==> src/rtl/cdb_broadcaster.sv <==
// Producer end of the common data bus: per-unit 2-entry result FIFOs, a round-robin
// arbiter over their heads, and one registered broadcast packet per cycle.
module cdb_broadcaster #(
   parameter int  NUM_FU  = 4,
   parameter int  XLEN    = 32,
   parameter int  ROB_LEN = 32,
   localparam int TAG_W   = $clog2(ROB_LEN),
   localparam int IDX_W   = $clog2(NUM_FU)
) (
   input  logic                    clock,
   input  logic                    reset,
   input  logic                    squash,
   input  logic [NUM_FU-1:0]       fu_valid,
   output logic [NUM_FU-1:0]       fu_ready,
   input  logic [NUM_FU*TAG_W-1:0] fu_tag,
   input  logic [NUM_FU*XLEN-1:0]  fu_value,
   input  logic [NUM_FU-1:0]       fu_wb_en,
   input  logic [NUM_FU-1:0]       fu_mispredict,
   output logic                    cdb_no_output,
   output logic [TAG_W-1:0]        cdb_tag,
   output logic                    cdb_tag_valid,
   output logic [XLEN-1:0]         cdb_value,
   output logic                    cdb_correct_predict,
   output logic [IDX_W-1:0]        cdb_grant
);

   logic [1:0]        cnt_q    [NUM_FU];
   logic [1:0]        cnt_d    [NUM_FU];
   logic [NUM_FU-1:0] wr_ptr_q, wr_ptr_d;
   logic [NUM_FU-1:0] rd_ptr_q, rd_ptr_d;
   logic [IDX_W-1:0]  rr_ptr_q, rr_ptr_d;

   logic [TAG_W-1:0]  tag_mem_q [NUM_FU][2];
   logic [TAG_W-1:0]  tag_mem_d [NUM_FU][2];
   logic [XLEN-1:0]   val_mem_q [NUM_FU][2];
   logic [XLEN-1:0]   val_mem_d [NUM_FU][2];
   logic              wb_mem_q  [NUM_FU][2];
   logic              wb_mem_d  [NUM_FU][2];
   logic              mp_mem_q  [NUM_FU][2];
   logic              mp_mem_d  [NUM_FU][2];

   logic              no_output_q, no_output_d;
   logic [TAG_W-1:0]  tag_q, tag_d;
   logic              tag_valid_q, tag_valid_d;
   logic [XLEN-1:0]   value_q, value_d;
   logic              correct_predict_q, correct_predict_d;
   logic [IDX_W-1:0]  grant_q, grant_d;

   logic [NUM_FU-1:0] push, pop;
   logic              found;
   logic [IDX_W-1:0]  win, cand;

   // First non-empty FIFO scanning upward from rr_ptr; index arithmetic wraps at NUM_FU.
   always_comb begin : arbiter
      found = 1'b0;
      win   = '0;
      cand  = '0;
      for (int off = 0; off < NUM_FU; off++) begin
         cand = rr_ptr_q + IDX_W'(off);
         if (!found && (cnt_q[cand] != 2'd0)) begin
            found = 1'b1;
            win   = cand;
         end
      end
   end

   always_comb begin : handshake
      fu_ready = '0;
      push     = '0;
      pop      = '0;
      for (int i = 0; i < NUM_FU; i++) begin
         fu_ready[i] = (cnt_q[i] < 2'd2);
         push[i]     = fu_valid[i] && fu_ready[i] && !squash;
         pop[i]      = found && (win == IDX_W'(i)) && !squash;
      end
   end

   always_comb begin : fifo_next
      tag_mem_d = tag_mem_q;
      val_mem_d = val_mem_q;
      wb_mem_d  = wb_mem_q;
      mp_mem_d  = mp_mem_q;
      wr_ptr_d  = wr_ptr_q;
      rd_ptr_d  = rd_ptr_q;
      for (int i = 0; i < NUM_FU; i++) begin
         cnt_d[i] = cnt_q[i];
         if (squash) begin
            cnt_d[i]    = 2'd0;
            wr_ptr_d[i] = 1'b0;
            rd_ptr_d[i] = 1'b0;
         end else begin
            if (push[i]) begin
               tag_mem_d[i][wr_ptr_q[i]] = fu_tag[i*TAG_W +: TAG_W];
               val_mem_d[i][wr_ptr_q[i]] = fu_value[i*XLEN +: XLEN];
               wb_mem_d[i][wr_ptr_q[i]]  = fu_wb_en[i];
               mp_mem_d[i][wr_ptr_q[i]]  = fu_mispredict[i];
               wr_ptr_d[i]               = ~wr_ptr_q[i];
            end
            if (pop[i]) begin
               rd_ptr_d[i] = ~rd_ptr_q[i];
            end
            case ({push[i], pop[i]})
               2'b10:   cnt_d[i] = cnt_q[i] + 2'd1;
               2'b01:   cnt_d[i] = cnt_q[i] - 2'd1;
               default: cnt_d[i] = cnt_q[i];
            endcase
         end
      end
   end

   always_comb begin : out_next
      no_output_d       = 1'b1;
      tag_d             = '0;
      tag_valid_d       = 1'b0;
      value_d           = '0;
      correct_predict_d = 1'b1;
      grant_d           = '0;
      rr_ptr_d          = rr_ptr_q;
      if (squash) begin
         rr_ptr_d = '0;
      end else if (found) begin
         no_output_d       = 1'b0;
         tag_d             = tag_mem_q[win][rd_ptr_q[win]];
         tag_valid_d       = wb_mem_q[win][rd_ptr_q[win]];
         value_d           = val_mem_q[win][rd_ptr_q[win]];
         correct_predict_d = !mp_mem_q[win][rd_ptr_q[win]];
         grant_d           = win;
         rr_ptr_d          = win + IDX_W'(1);
      end
   end

   // Control and broadcast register: reset forces the idle packet asynchronously.
   always_ff @(posedge clock or posedge reset) begin
      if (reset) begin
         for (int i = 0; i < NUM_FU; i++) begin
            cnt_q[i] <= 2'd0;
         end
         wr_ptr_q          <= '0;
         rd_ptr_q          <= '0;
         rr_ptr_q          <= '0;
         no_output_q       <= 1'b1;
         tag_q             <= '0;
         tag_valid_q       <= 1'b0;
         value_q           <= '0;
         correct_predict_q <= 1'b1;
         grant_q           <= '0;
      end else begin
         cnt_q             <= cnt_d;
         wr_ptr_q          <= wr_ptr_d;
         rd_ptr_q          <= rd_ptr_d;
         rr_ptr_q          <= rr_ptr_d;
         no_output_q       <= no_output_d;
         tag_q             <= tag_d;
         tag_valid_q       <= tag_valid_d;
         value_q           <= value_d;
         correct_predict_q <= correct_predict_d;
         grant_q           <= grant_d;
      end
   end

   // FIFO payload storage is only ever read under a non-zero count, so it needs no reset.
   always_ff @(posedge clock) begin
      tag_mem_q <= tag_mem_d;
      val_mem_q <= val_mem_d;
      wb_mem_q  <= wb_mem_d;
      mp_mem_q  <= mp_mem_d;
   end

   assign cdb_no_output       = no_output_q;
   assign cdb_tag             = tag_q;
   assign cdb_tag_valid       = tag_valid_q;
   assign cdb_value           = value_q;
   assign cdb_correct_predict = correct_predict_q;
   assign cdb_grant           = grant_q;

endmodule

==> config.mk <==
export PLATFORM = asap7
export DESIGN_NAME = cdb_broadcaster
export DESIGN_NICKNAME = d
export VERILOG_FILES = /design/src/rtl/cdb_broadcaster.sv
export SDC_FILE = /design/constraint.sdc
export NUM_CORES = 1
export LEC_CHECK = 0
export BUFFER_PORTS_ARGS = -buffer_cell BUFx2_ASAP7_75t_R
export CORE_MARGIN = 1
export CORE_UTILIZATION = 25
export CORNER = TC
export CTS_CLUSTER_DIAMETER = 30
export CTS_CLUSTER_SIZE = 12
export DETAILED_ROUTE_END_ITERATION = 8
export SLEW_MARGIN = 0
export SYNTH_ARGS = -nofsm -noshare
export SYNTH_HDL_FRONTEND = slang
export SYNTH_SLANG_ARGS = --single-unit
==> constraint.sdc <==
# times in ps, capacitances in fF
create_clock -name clock -period 990 [get_ports clock]
set_input_delay 99 -clock clock [delete_from_list [all_inputs] [get_ports clock]]
set_output_delay 99 -clock clock [all_outputs]
set_load 1 [all_outputs]
# Word-level counts from Yosys, hierarchy flattened
# Cells that the tools add are included.
dict set report classes {
  bitwise 19
  eq_ne 11
  reduce_logical 50
  muxes 124
  addsub 12
  n_lt_le_gt_ge 19
}
# op n
set op_table {}
lappend op_table {{2-to-1 mux 32 bit} 9}
lappend op_table {{bitwise mux 64 bit} 4}
lappend op_table {{binary-select mux 64 bit (select 2 bit)} 1}
lappend op_table {{demux 32 bit (select 1 bit)} 4}
lappend op_table {{2-to-1 mux 64 bit} 2}
lappend op_table {{2-to-1 mux 2 bit} 24}
lappend op_table {{2-to-1 mux 5 bit} 9}
lappend op_table {{bitwise mux 10 bit} 4}
lappend op_table {{2-to-1 mux 1 bit} 37}
lappend op_table {{nonzero test 2 bit} 13}
lappend op_table {{binary-select mux 2 bit (select 2 bit)} 6}
lappend op_table {{logical AND 1 bit} 23}
lappend op_table {{binary-select mux 10 bit (select 2 bit)} 1}
lappend op_table {{demux 5 bit (select 1 bit)} 4}
lappend op_table {{2-to-1 mux 10 bit} 2}
lappend op_table {{bitwise mux 2 bit} 8}
lappend op_table {{case mux 2 bit (2 select lines)} 4}
lappend op_table {{>= comparator 3 bit, second input constant} 5}
lappend op_table {{inverter 2 -> 3 bit} 5}
lappend op_table {{adder 2 x 1 -> 2 bit, second input constant} 6}
lappend op_table {{equality test 2 bit, second input constant} 6}
lappend op_table {{nonzero test 3 bit} 4}
lappend op_table {{equality test 2 x 1 -> 1 bit, second input constant} 5}
lappend op_table {{>= comparator 2 bit, second input constant} 5}
lappend op_table {{other kinds (12)} 44}
dict set report totals {
  wordCells 286
  input_bits 163
  out_inout_bits 46
  reg_bits 372
}

# Longest topological paths before layout
# Gate-level depths: netlist of run 1.
dict set report logic_depth {
  depth_word 25
  depth_mapped 11
  ltp_nobuf 7
}

# Worst setup path after synthesis of run 1
# OpenSTA, ideal clock, no wires.
dict set report synth_path {
  path_type {flip-flop to flip-flop}
  start {register cnt_q[7] in the netlist's numbering}
  end {register value_q[22], in the netlist cdb_value[22]}
  setup_ps 19.6
  setup_slack_ps 628.4
  required_ps 970.4
  synth_period_minus_slack_ps 361.6
  arrival_ps 342.0
  stages_incl_launch_ff 11
  path_buffers 3
  path_cell_list {DFFASRHQNx1 NAND2x1 AO21x1 AO22x2 AO32x1 BUFx3 OR3x2 NAND2x2 BUFx6f BUFx6f OA211x2}
}
dict set report synth_between {
  elab_chain_len 23
  elab_cells_between_ends 42
  classes_between {30 x mux; 2 x bitwise; 10 x reduce/logical}
}
# element line
set synth_lines {}
lappend synth_lines {{from (decl)} 27} ;# logic [1:0] cnt_q [NUM_FU];
lappend synth_lines {{from (signal assigned)} 148} ;# cnt_q <= cnt_d;
lappend synth_lines {{binary-select mux 2 bit (select 2 bit)} 60} ;# if (!found && (cnt_q[cand] != 2'd0)) begin
lappend synth_lines {{2-to-1 mux 2 bit (implied by the code) (2 in a row)} 60}
lappend synth_lines {{nonzero test 2 bit} 60}
lappend synth_lines {{2-to-1 mux 1 bit} 60}
lappend synth_lines {{zero test 1 bit} 60}
lappend synth_lines {{logical AND 1 bit} 60}
lappend synth_lines {{2-to-1 mux 1 bit} 60}
lappend synth_lines {{zero test 1 bit} 60}
lappend synth_lines {{[... 4 more ...]} -}
lappend synth_lines {{2-to-1 mux 2 bit} 60}
lappend synth_lines {{inverter 2 -> 3 bit (implied by the code)} 125} ;# value_d = val_mem_q[win][rd_ptr_q[win]];
lappend synth_lines {{binary-select mux 64 bit (select 2 bit)} 125}
lappend synth_lines {{2-to-1 mux 64 bit (implied by the code) (2 in a row)} 125}
lappend synth_lines {{2-to-1 mux 32 bit (implied by the code) (3 in a row)} 125}
lappend synth_lines {{2-to-1 mux 32 bit (*)} 121} ;# end else if (found) begin
lappend synth_lines {{2-to-1 mux 32 bit (*)} 119} ;# if (squash) begin
lappend synth_lines {{via value_d[22]} 45} ;# logic [XLEN-1:0] value_q, value_d;
lappend synth_lines {{to (signal assigned)} 155} ;# value_q <= value_d;
lappend synth_lines {{to (decl)} 45}
# Mark *: on every way through the listed nets, which the timed path passes. The rest lies on a longest branch. The select of a mux whose other input is x is not followed.
# A chain may end at the register's enable or synchronous reset.

# Worst setup path after layout of run 1
# Ends and elaborated chain as after synthesis.

==> results_tabular.tex, run 1 <==
\begin{tabular}{lr}
\hline
Metric & Value \\
\hline
\multicolumn{2}{l}{\textbf{Global route}} \\
\quad Global-route usage over all layers & slightly below 7\% \\
\quad Remaining Overflow, GRT & 0 \\
\quad Global-route wire length before repair & around 9300 um \\
\quad Largest net degree at the start of global routing & 101 \\
\quad Vias in the first global route & 15590 \\
\multicolumn{2}{l}{\textbf{Pwr}} \\
\quad Share of power burned in combinational logic & between 40\% and 50\% \\
\quad Power density over the cells & 9653 mW/mm\^{}2 \\
\quad Overall power after layout & 2.637 mW \\
\quad Switching Share & a little under two fifths \\
\quad Relative contribution of the clock network to total power & 16.7\% \\
\quad Peak VDD IR & 3.388 mV \\
\quad Reported net switching power & 0.9903 mW \\
\quad Internal power consumption & roughly 1.6 mW \\
\quad Fraction of power consumed by sequential logic & 35.3\% \\
\quad Leakage component of the power & 203.0 nW \\
\multicolumn{2}{l}{\textbf{Placement}} \\
\quad Placed cell areas & 259.6 um\^{}2 \\
\quad Placed Cells incl. Taps & 2151 \\
\quad Placer congestion estimate & 0.5621 \\
\quad Detail Placement HPWL & 4088 um \\
\quad Count of buffers inserted at the top-level ports & 208 \\
\quad Worst slack at placement & 385.4 ps \\
\multicolumn{2}{l}{\textbf{Drt}} \\
\quad Vias per std cell & 7.495 \\
\quad Pre-Repair DR Iteration Count & 4 \\
\quad Number of antenna-violating nets in the routed design & 0 \\
\quad Vias after detailed routing & 16590 \\
\quad Drt first-iter violations & 363 \\
\quad Detail-routed net length per standard cell & about 2.9 um \\
\quad Routed wire length & 6345 um \\
\quad Detailed-route DRC error count & 0 \\
\multicolumn{2}{l}{\textbf{Yosys}} \\
\quad Most frequently used flop master after synthesis & DFFHQNx1\_ASAP7\_75t\_R \\
\quad Sequential fraction of the synthesis area & 46.70\% \\
\quad Top cells by area in the synthesized netlist & DFFHQNx1\_ASAP7\_75t\_R 37\%, AO21x1\_ASAP7\_75t\_R 13\%, NOR2x1\_ASAP7\_75t\_R 11\%, DFFASRHQNx1\_ASAP7\_75t\_R 9.3\%, AND3x1\_ASAP7\_75t\_R 5.9\% \\
\quad Area share of the largest cell type after synthesis & between 30 and 40\% \\
\quad Cell accounting for the most synthesized area & DFFHQNx1\_ASAP7\_75t\_R \\
\quad Synth async-reset ratio & between 15 and 20\% \\
\quad Synthesized flop and latch total & about 370 \\
\quad Avg Cell Area, Syn & between 0.1 and 0.15 um\^{}2 \\
\quad Most frequent cells after synthesis & 360 x AO21x1\_ASAP7\_75t\_R, 315 x NOR2x1\_ASAP7\_75t\_R, 312 x DFFHQNx1\_ASAP7\_75t\_R, 163 x AND3x1\_ASAP7\_75t\_R, 144 x BUFx2\_ASAP7\_75t\_R \\
\quad Warning count from the yosys run & 1 \\
\quad Count of distinct cell types in the synthesized netlist & 29 \\
\quad Netlist Area Pre-Place & roughly 240 um\^{}2 \\
\quad Cell count after synthesis & approximately 1700 \\
\quad Most used standard cell by instance count after synthesis & AO21x1\_ASAP7\_75t\_R \\
\multicolumn{2}{l}{\textbf{Worst setup path}} \\
\quad Flop-to-flop setup slack & 370 ps \\
\quad Type of the worst setup path & reg2reg \\
\quad Endpoint required time on the critical path & 1070 ps \\
\quad Critical Path Start Type & flop \\
\quad Type of element capturing the critical path & flop \\
\quad Crit path DAT & between 600 and 700 ps \\
\quad Maximum fanout along the worst path & 83 \\
\multicolumn{2}{l}{\textbf{Cells and area}} \\
\quad Fin util & 28.24\% \\
\quad Layout net count & 2065 \\
\quad Layout area overhead & 12.16\% \\
\quad Finished Layout Cells & about 2200 \\
\quad Fill cell total of the finished layout & 4260 \\
\quad Final antenna diode count & 0 \\
\quad Share of post-route cells with drive strength above 1 & between 10\% and 20\% \\
\quad Design area & between 200 and 300 um\^{}2 \\
\multicolumn{2}{l}{\textbf{Run}} \\
\quad Number of max-cap violations & 0 \\
\multicolumn{2}{l}{\textbf{Clock tree}} \\
\quad CTS Hold Buffers Added & 0 \\
\quad Clock latency at the later pin of the worst-skew pair & 92 ps \\
\quad Clk sinks & about 370 \\
\quad Deepest clock path buffer count & 3 \\
\quad Max H-tree Level & 2 \\
\quad Library cell used as clock root buffer & BUFx8\_ASAP7\_75t\_R \\
\quad Total clock buffers created by CTS & 36 \\
\quad CTS tree & done \\
\quad Number of gates resized after CTS & 0 \\
\quad Count of buffers added by post-CTS timing repair for setup & 0 \\
\quad Worst-path clk slew & approximately 14 ps \\
\multicolumn{2}{l}{\textbf{Timing}} \\
\quad Achievable clock frequency & 1613 MHz \\
\quad Hold Violations, Final & 0 \\
\quad Count of endpoints failing setup in the final report & 0 \\
\quad Worst Skew & 9.765 ps \\
\quad Total negative slack for setup checks & 0 ps \\
\quad Final min period & 620.0 ps \\
\quad Unrepaired setup endpoints after global routing & false \\
\quad Slew at the pin closest to its max-slew limit & 284.3 ps \\
\quad Worst slew slack as a fraction of its limit & between 10 and 15\% \\
\quad Final Slew Violations & 0 \\
\quad Worst hold-check slack & 28.48 ps \\
\quad Crit path setup slack, layout & 370.0 ps \\
\quad Final worst path period share & 62.63\% \\
\multicolumn{2}{l}{\textbf{Floorplanning}} \\
\quad Chip height & 33.21 um \\
\quad Floorplan row count & 115 \\
\quad Area of the die & between 0.001 and 0.0015 mm\^{}2 \\
\quad Initial core utilization & 25.17\% \\
\quad Io pins & 209 \\
\quad Die width & 33.21 um \\
\quad Placeable core region & 967.5 um\^{}2 \\
\multicolumn{2}{l}{\textbf{Min path}} \\
\quad Tightest Hold Check Type & in2reg \\
\multicolumn{2}{l}{\textbf{Status}} \\
\quad Run status & finished, final reports clean \\
\hline
\end{tabular}
-- path summary, 6_finish.rpt --
path	from	to	depth (start not counted)
min in group asynchronous	reset	cdb_grant[1]	3
hold / removal	squash	cnt_q[1]	2
setup / recovery	cnt_q[7]	cdb_value[22]	10
setup reg to reg	cnt_q[7]	cdb_value[22]	10
max in group asynchronous	reset	cdb_no_output	3
hold reg to reg	val_mem_q[39]	val_mem_q[39]	2
-- worst max-delay path, stage by stage, from the launching register on --
cell                     delay [ps]
DFFASRHQNx1_ASAP7_75t_R          80
NAND2x1_ASAP7_75t_R              43
AO32x1_ASAP7_75t_R               42
AOI21x1_ASAP7_75t_R              55
BUFx6f_ASAP7_75t_R               56
NAND2x1_ASAP7_75t_R              45
BUFx6f_ASAP7_75t_R               42
BUFx24_ASAP7_75t_R               54
AOI211x1_ASAP7_75t_R             34
AO221x1_ASAP7_75t_R              36
OA211x2_ASAP7_75t_R              36
-- kinds of logic (layout without fill, tap and decap cells) --
group                  count (synthesis)  after routing  synth area share (%)
other                                  1             60               0.01796
AND/OR/NAND/NOR                      525            525                 18.98
AO/OA/AOI/OAI                        607            607                 27.12
XOR/XNOR                              16             16                 1.054
buffers and inverters                217            346                 6.136
flip-flops                           372            372                 46.70
-- cell usage in the layout, fill, tap and decap left out, drive strengths merged --
cell / instances
AND3: 164
AO32: 2
AOI221: 1
XNOR2: 16
OA22: 1
AOI21: 82
OA21: 4
OR3: 10
AND4: 10
DFFASRHQN: 60
OA211: 39
DFFHQN: 312
INV: 57
NOR2: 315
AO21: 360
TIEHI: 60
BUF: 289
AOI211: 77
AO221: 38
AOI22: 1
AO22: 1
OAI22: 1
AND2: 16
NAND2: 10
-- power groups by stage --
stage	registers [mW]	logic, mW	clock network (mW)
final	0.932	1.27	0.439
after global placement	0.941	1.24	0
after CTS	0.932	1.26	0.444
after floorplan	0.923	1.14	0
after global routing	0.943	1.33	0.459
after detailed placement	0.942	1.25	0
-- area by class of cell --
cell class | count | area, um^2 | share of cell area [%]
inverters | 55 | 2.420 | 0.8860
clock buffers | 60 | 12.82 | 4.691
clock inverters | 2 | 0.2916 | 0.1067
tie cells | 60 | 2.624 | 0.9607
multi-input cells | 1148 | 114.8 | 42.04
flip-flops and latches | 372 | 113.7 | 41.63
repair buffers | 229 | 18.05 | 6.608
well taps | 288 | 8.398 | 3.074
-- layer usage --
layer | global-route usage [%] | up-vias | routed length, um
M1 | - | 6289 | -
M2 | 15.13 | 9128 | 2456
M3 | 13.17 | 973 | 2941
M4 | 2.890 | 201 | 692
M5 | 1.966 | 2 | 254
M6 | 0 | 0 | 0
M7 | 0 | - | 0
-- state kept, by name (all words and copies together), names as in the netlist, 2 cells and up --
register	cells
val_mem_q	256
rd_ptr_q	4
wr_ptr_q	4
cdb_value	32
mp_mem_q	8
tag_mem_q	40
cdb_tag	5
wb_mem_q	8
cdb_grant	2
rr_ptr_q	2
cnt_q	8
No activity file was read; power rests on OpenSTA's default activity.
==> run 2: changes to the inputs <==
==> constraint.sdc (replaced) <==
# times in ps, capacitances in fF
create_clock -name clock -period 617 [get_ports clock]
set_input_delay 61.7 -clock clock [delete_from_list [all_inputs] [get_ports clock]]
set_output_delay 61.7 -clock clock [all_outputs]
set_load 1 [all_outputs]
==> results_tabular.tex, run 2 (synthesized netlist as in run 1, its figures left out) <==
\begin{tabular}{lr}
\hline
Metric & Value \\
\hline
\multicolumn{2}{l}{\textbf{Worst setup path}} \\
\quad R2r endpoint & cdb\_value[13] \\
\quad CP Capture Point & cdb\_value[13] \\
\quad Number of cells on the worst reg-to-reg path & 8 \\
\quad CP Cell Sequence & NAND2x1 -> AND4x1 -> OAI22x1 -> NAND2x1 -> BUFx10 -> AOI211x1 -> AO221x1 -> OA211x2 \\
\quad Logic depth of the worst path, buffers included & 8 \\
\quad Launch point of the worst reg-to-reg path & cnt\_q[3] \\
\quad Master of the slowest instance on the critical path & DFFASRHQNx1\_ASAP7\_75t\_R \\
\quad Crit path buf inv count & 1 \\
\quad Cell family with the largest share of critical-path delay & compound AO/OA/AOI/OAI gates \\
\quad Endpoint required time on the critical path & between 600 and 700 ps \\
\quad Type of element capturing the critical path & flop \\
\quad Flop-to-flop setup slack & 98 ps \\
\quad Crit path DAT & about 600 ps \\
\quad CP startpoint & cnt\_q[3] \\
\quad Slowest Stage Delay on Critical Path & 83 ps \\
\quad Maximum fanout along the worst path & 83 \\
\quad Worst path most repeated cell & NAND2x1\_ASAP7\_75t\_R \\
\quad Critical Path Start Type & flop \\
\quad Type of the worst setup path & reg2reg \\
\multicolumn{2}{l}{\textbf{Timing}} \\
\quad Total negative slack for setup checks & 0 ps \\
\quad Final min period & between 500 and 600 ps \\
\quad Worst slew slack as a fraction of its limit & -0.03724\% \\
\quad Final Slew Violations & 2 \\
\quad Worst hold-check slack & about 5.4 ps \\
\quad Achievable clock frequency & approximately 1900 MHz \\
\quad Count of endpoints failing setup in the final report & 0 \\
\quad Slew at the pin closest to its max-slew limit & $\sim$320 ps \\
\quad Unrepaired setup endpoints after global routing & false \\
\quad Final worst path period share & 84.09\% \\
\quad Worst Skew & 9.795 ps \\
\quad Hold Violations, Final & 0 \\
\multicolumn{2}{l}{\textbf{Cells and area}} \\
\quad Area taken by flip-flops and latches & about 110 um\^{}2 \\
\quad Area of the multi-input gates & 114.8 um\^{}2 \\
\quad Max reg flops & 256 \\
\quad Largest register by flop count & val\_mem\_q \\
\quad Layout area overhead & 17.35\% \\
\quad Most common library cell in the layout ignoring fill and taps & BUFx2\_ASAP7\_75t\_R \\
\quad Highest-count cells in the layout ignoring fill and taps & 387 x BUFx2\_ASAP7\_75t\_R, 360 x AO21x1\_ASAP7\_75t\_R, 315 x NOR2x1\_ASAP7\_75t\_R, 312 x DFFHQNx1\_ASAP7\_75t\_R, 163 x AND3x1\_ASAP7\_75t\_R \\
\quad Layout net count & 2233 \\
\quad Share of post-route cells with drive strength above 1 & 25.85\% \\
\quad Fill cell total of the finished layout & $\sim$4300 \\
\quad Final antenna diode count & 0 \\
\multicolumn{2}{l}{\textbf{Global route}} \\
\quad Grt peak-use layer & M2 \\
\quad Remaining Overflow, GRT & 0 \\
\quad GR Util M4 & 1.685\% \\
\quad Global-route wire length before repair & 9570 um \\
\quad Global-route usage over all layers & 6.869\% \\
\quad M2 GRT Util & 16.33\% \\
\quad Vias in the first global route & roughly 17000 \\
\quad Largest net degree at the start of global routing & 84 \\
\quad GR Layer Usage M3 & 13.79\% \\
\multicolumn{2}{l}{\textbf{Clock tree}} \\
\quad Total clock buffers created by CTS & 36 \\
\quad Clk sinks & 372 \\
\quad CTS tree & done \\
\quad Library cell used as clock root buffer & BUFx8\_ASAP7\_75t\_R \\
\quad Worst-path clk slew & $\sim$12 ps \\
\quad Max H-tree Level & 2 \\
\quad Deepest clock path buffer count & 3 \\
\quad Count of buffers added by post-CTS timing repair for setup & 0 \\
\quad Clock latency at the later pin of the worst-skew pair & 92 ps \\
\multicolumn{2}{l}{\textbf{Drt}} \\
\quad Detailed-route DRC error count & 0 \\
\quad Drt first-iter violations & 398 \\
\quad Vias after detailed routing & about 17000 \\
\quad Detail-routed net length per standard cell & 2.719 um \\
\quad Vias per std cell & 7.331 \\
\quad Routed wire length & 6475 um \\
\quad Pre-Repair DR Iteration Count & 5 \\
\quad Number of antenna-violating nets in the routed design & 0 \\
\multicolumn{2}{l}{\textbf{Floorplanning}} \\
\quad Placeable core region & 967.5 um\^{}2 \\
\quad Io pins & 209 \\
\quad Chip height & between 30 and 40 um \\
\quad Area of the die & around 0.0011 mm\^{}2 \\
\quad Die width & 33.21 um \\
\quad Floorplan row count & 115 \\
\quad Initial core utilization & 25.17\% \\
\multicolumn{2}{l}{\textbf{Status}} \\
\quad Violations in the final reports & slew limit \\
\quad Run status & finished, violations left \\
\multicolumn{2}{l}{\textbf{Pwr}} \\
\quad Power density over the cells & 14930 mW/mm\^{}2 \\
\quad Overall power after layout & 4.267 mW \\
\quad Leakage component of the power & 215.6 nW \\
\quad Peak VDD IR & 12.59 mV \\
\multicolumn{2}{l}{\textbf{Min path}} \\
\quad Tightest Hold Check Type & in2async \\
\multicolumn{2}{l}{\textbf{Placement}} \\
\quad Count of buffers inserted at the top-level ports & 208 \\
\quad Detail Placement HPWL & 4281 um \\
\quad Placer congestion estimate & 0.5522 \\
\multicolumn{2}{l}{\textbf{Run}} \\
\quad Number of max-cap violations & 0 \\
\hline
\end{tabular}
## run 2: changes by cell type in the layout (fill, tap and decap cells not counted), moves of 2 or more
| cell | before | now |
|---|---|---|
| BUFx6f_ASAP7_75t_R | 12 | 10 |
| INVx8_ASAP7_75t_R | 2 | 0 |
| BUFx3_ASAP7_75t_R | 8 | 19 |
| BUFx10_ASAP7_75t_R | 0 | 3 |
| BUFx2_ASAP7_75t_R | 231 | 387 |
## run 2: stage by stage
| stage | cells | worst slack (ps) | instance area, um^2 | utilization (%) |
|---|---|---|---|---|
| 5_1_grt | 2381 | 97.51 | 285.8 | 29.54 |
| 3_3_place_gp | 2163 | 170.8 | 260.9 | 26.97 |
| 4_1_cts | 2381 | 145.7 | 285.8 | 29.54 |
| 3_5_place_dp | 2163 | 158.8 | 260.9 | 26.97 |
| 2_1_floorplan | 1797 | 255.4 | 246.1 | - |
| 6_report | 2381 | 98.19 | 285.8 | 29.54 |
## run 2: worst min path at each step
| stage | to | slack, ps | from |
|---|---|---|---|
| floorplan | tag_mem_q[23] | 69 | tag_mem_q[23] |
| CTS | cdb_grant[1] | 2 | reset |
| finish | cdb_grant[1] | 5 | reset |
| detailed placement | val_mem_q[38] | 71 | val_mem_q[38] |
| global route | val_mem_q[169] | 4 | fu_value[41] |
| global placement | val_mem_q[163] | 71 | val_mem_q[163] |
## run 2: final cells by class
type	count	share of cell area [%]
clock inverter	1	0.1326
tap	288	2.938
inverter	55	0.8469
timing repair buffer	397	10.62
tie	60	0.9183
clock buffer	60	4.571
sequential	372	39.79
multi-input combinational	1148	40.18
## run 2: power by group
part | switching, mW | leakage (nW) | internal, mW
clock | 0.284 | 19.9 | 0.428
combinational | 1.07 | 115 | 0.984
sequential | 0.242 | 81.1 | 1.26
## run 2: what timing repair did
item	in CTS	in global routing
hold buffers	157	0
gates resized for setup	0	0
hold endpoints to repair	316	0
## run 2: layer usage
layer / routed length (um) / vias to the layer above
M1: - / 6624
M2: 2632 / 9675
M3: 3069 / 955
M4: 543 / 201
M5: 230 / 0
M6: 0 / 0
M7: 0 / -
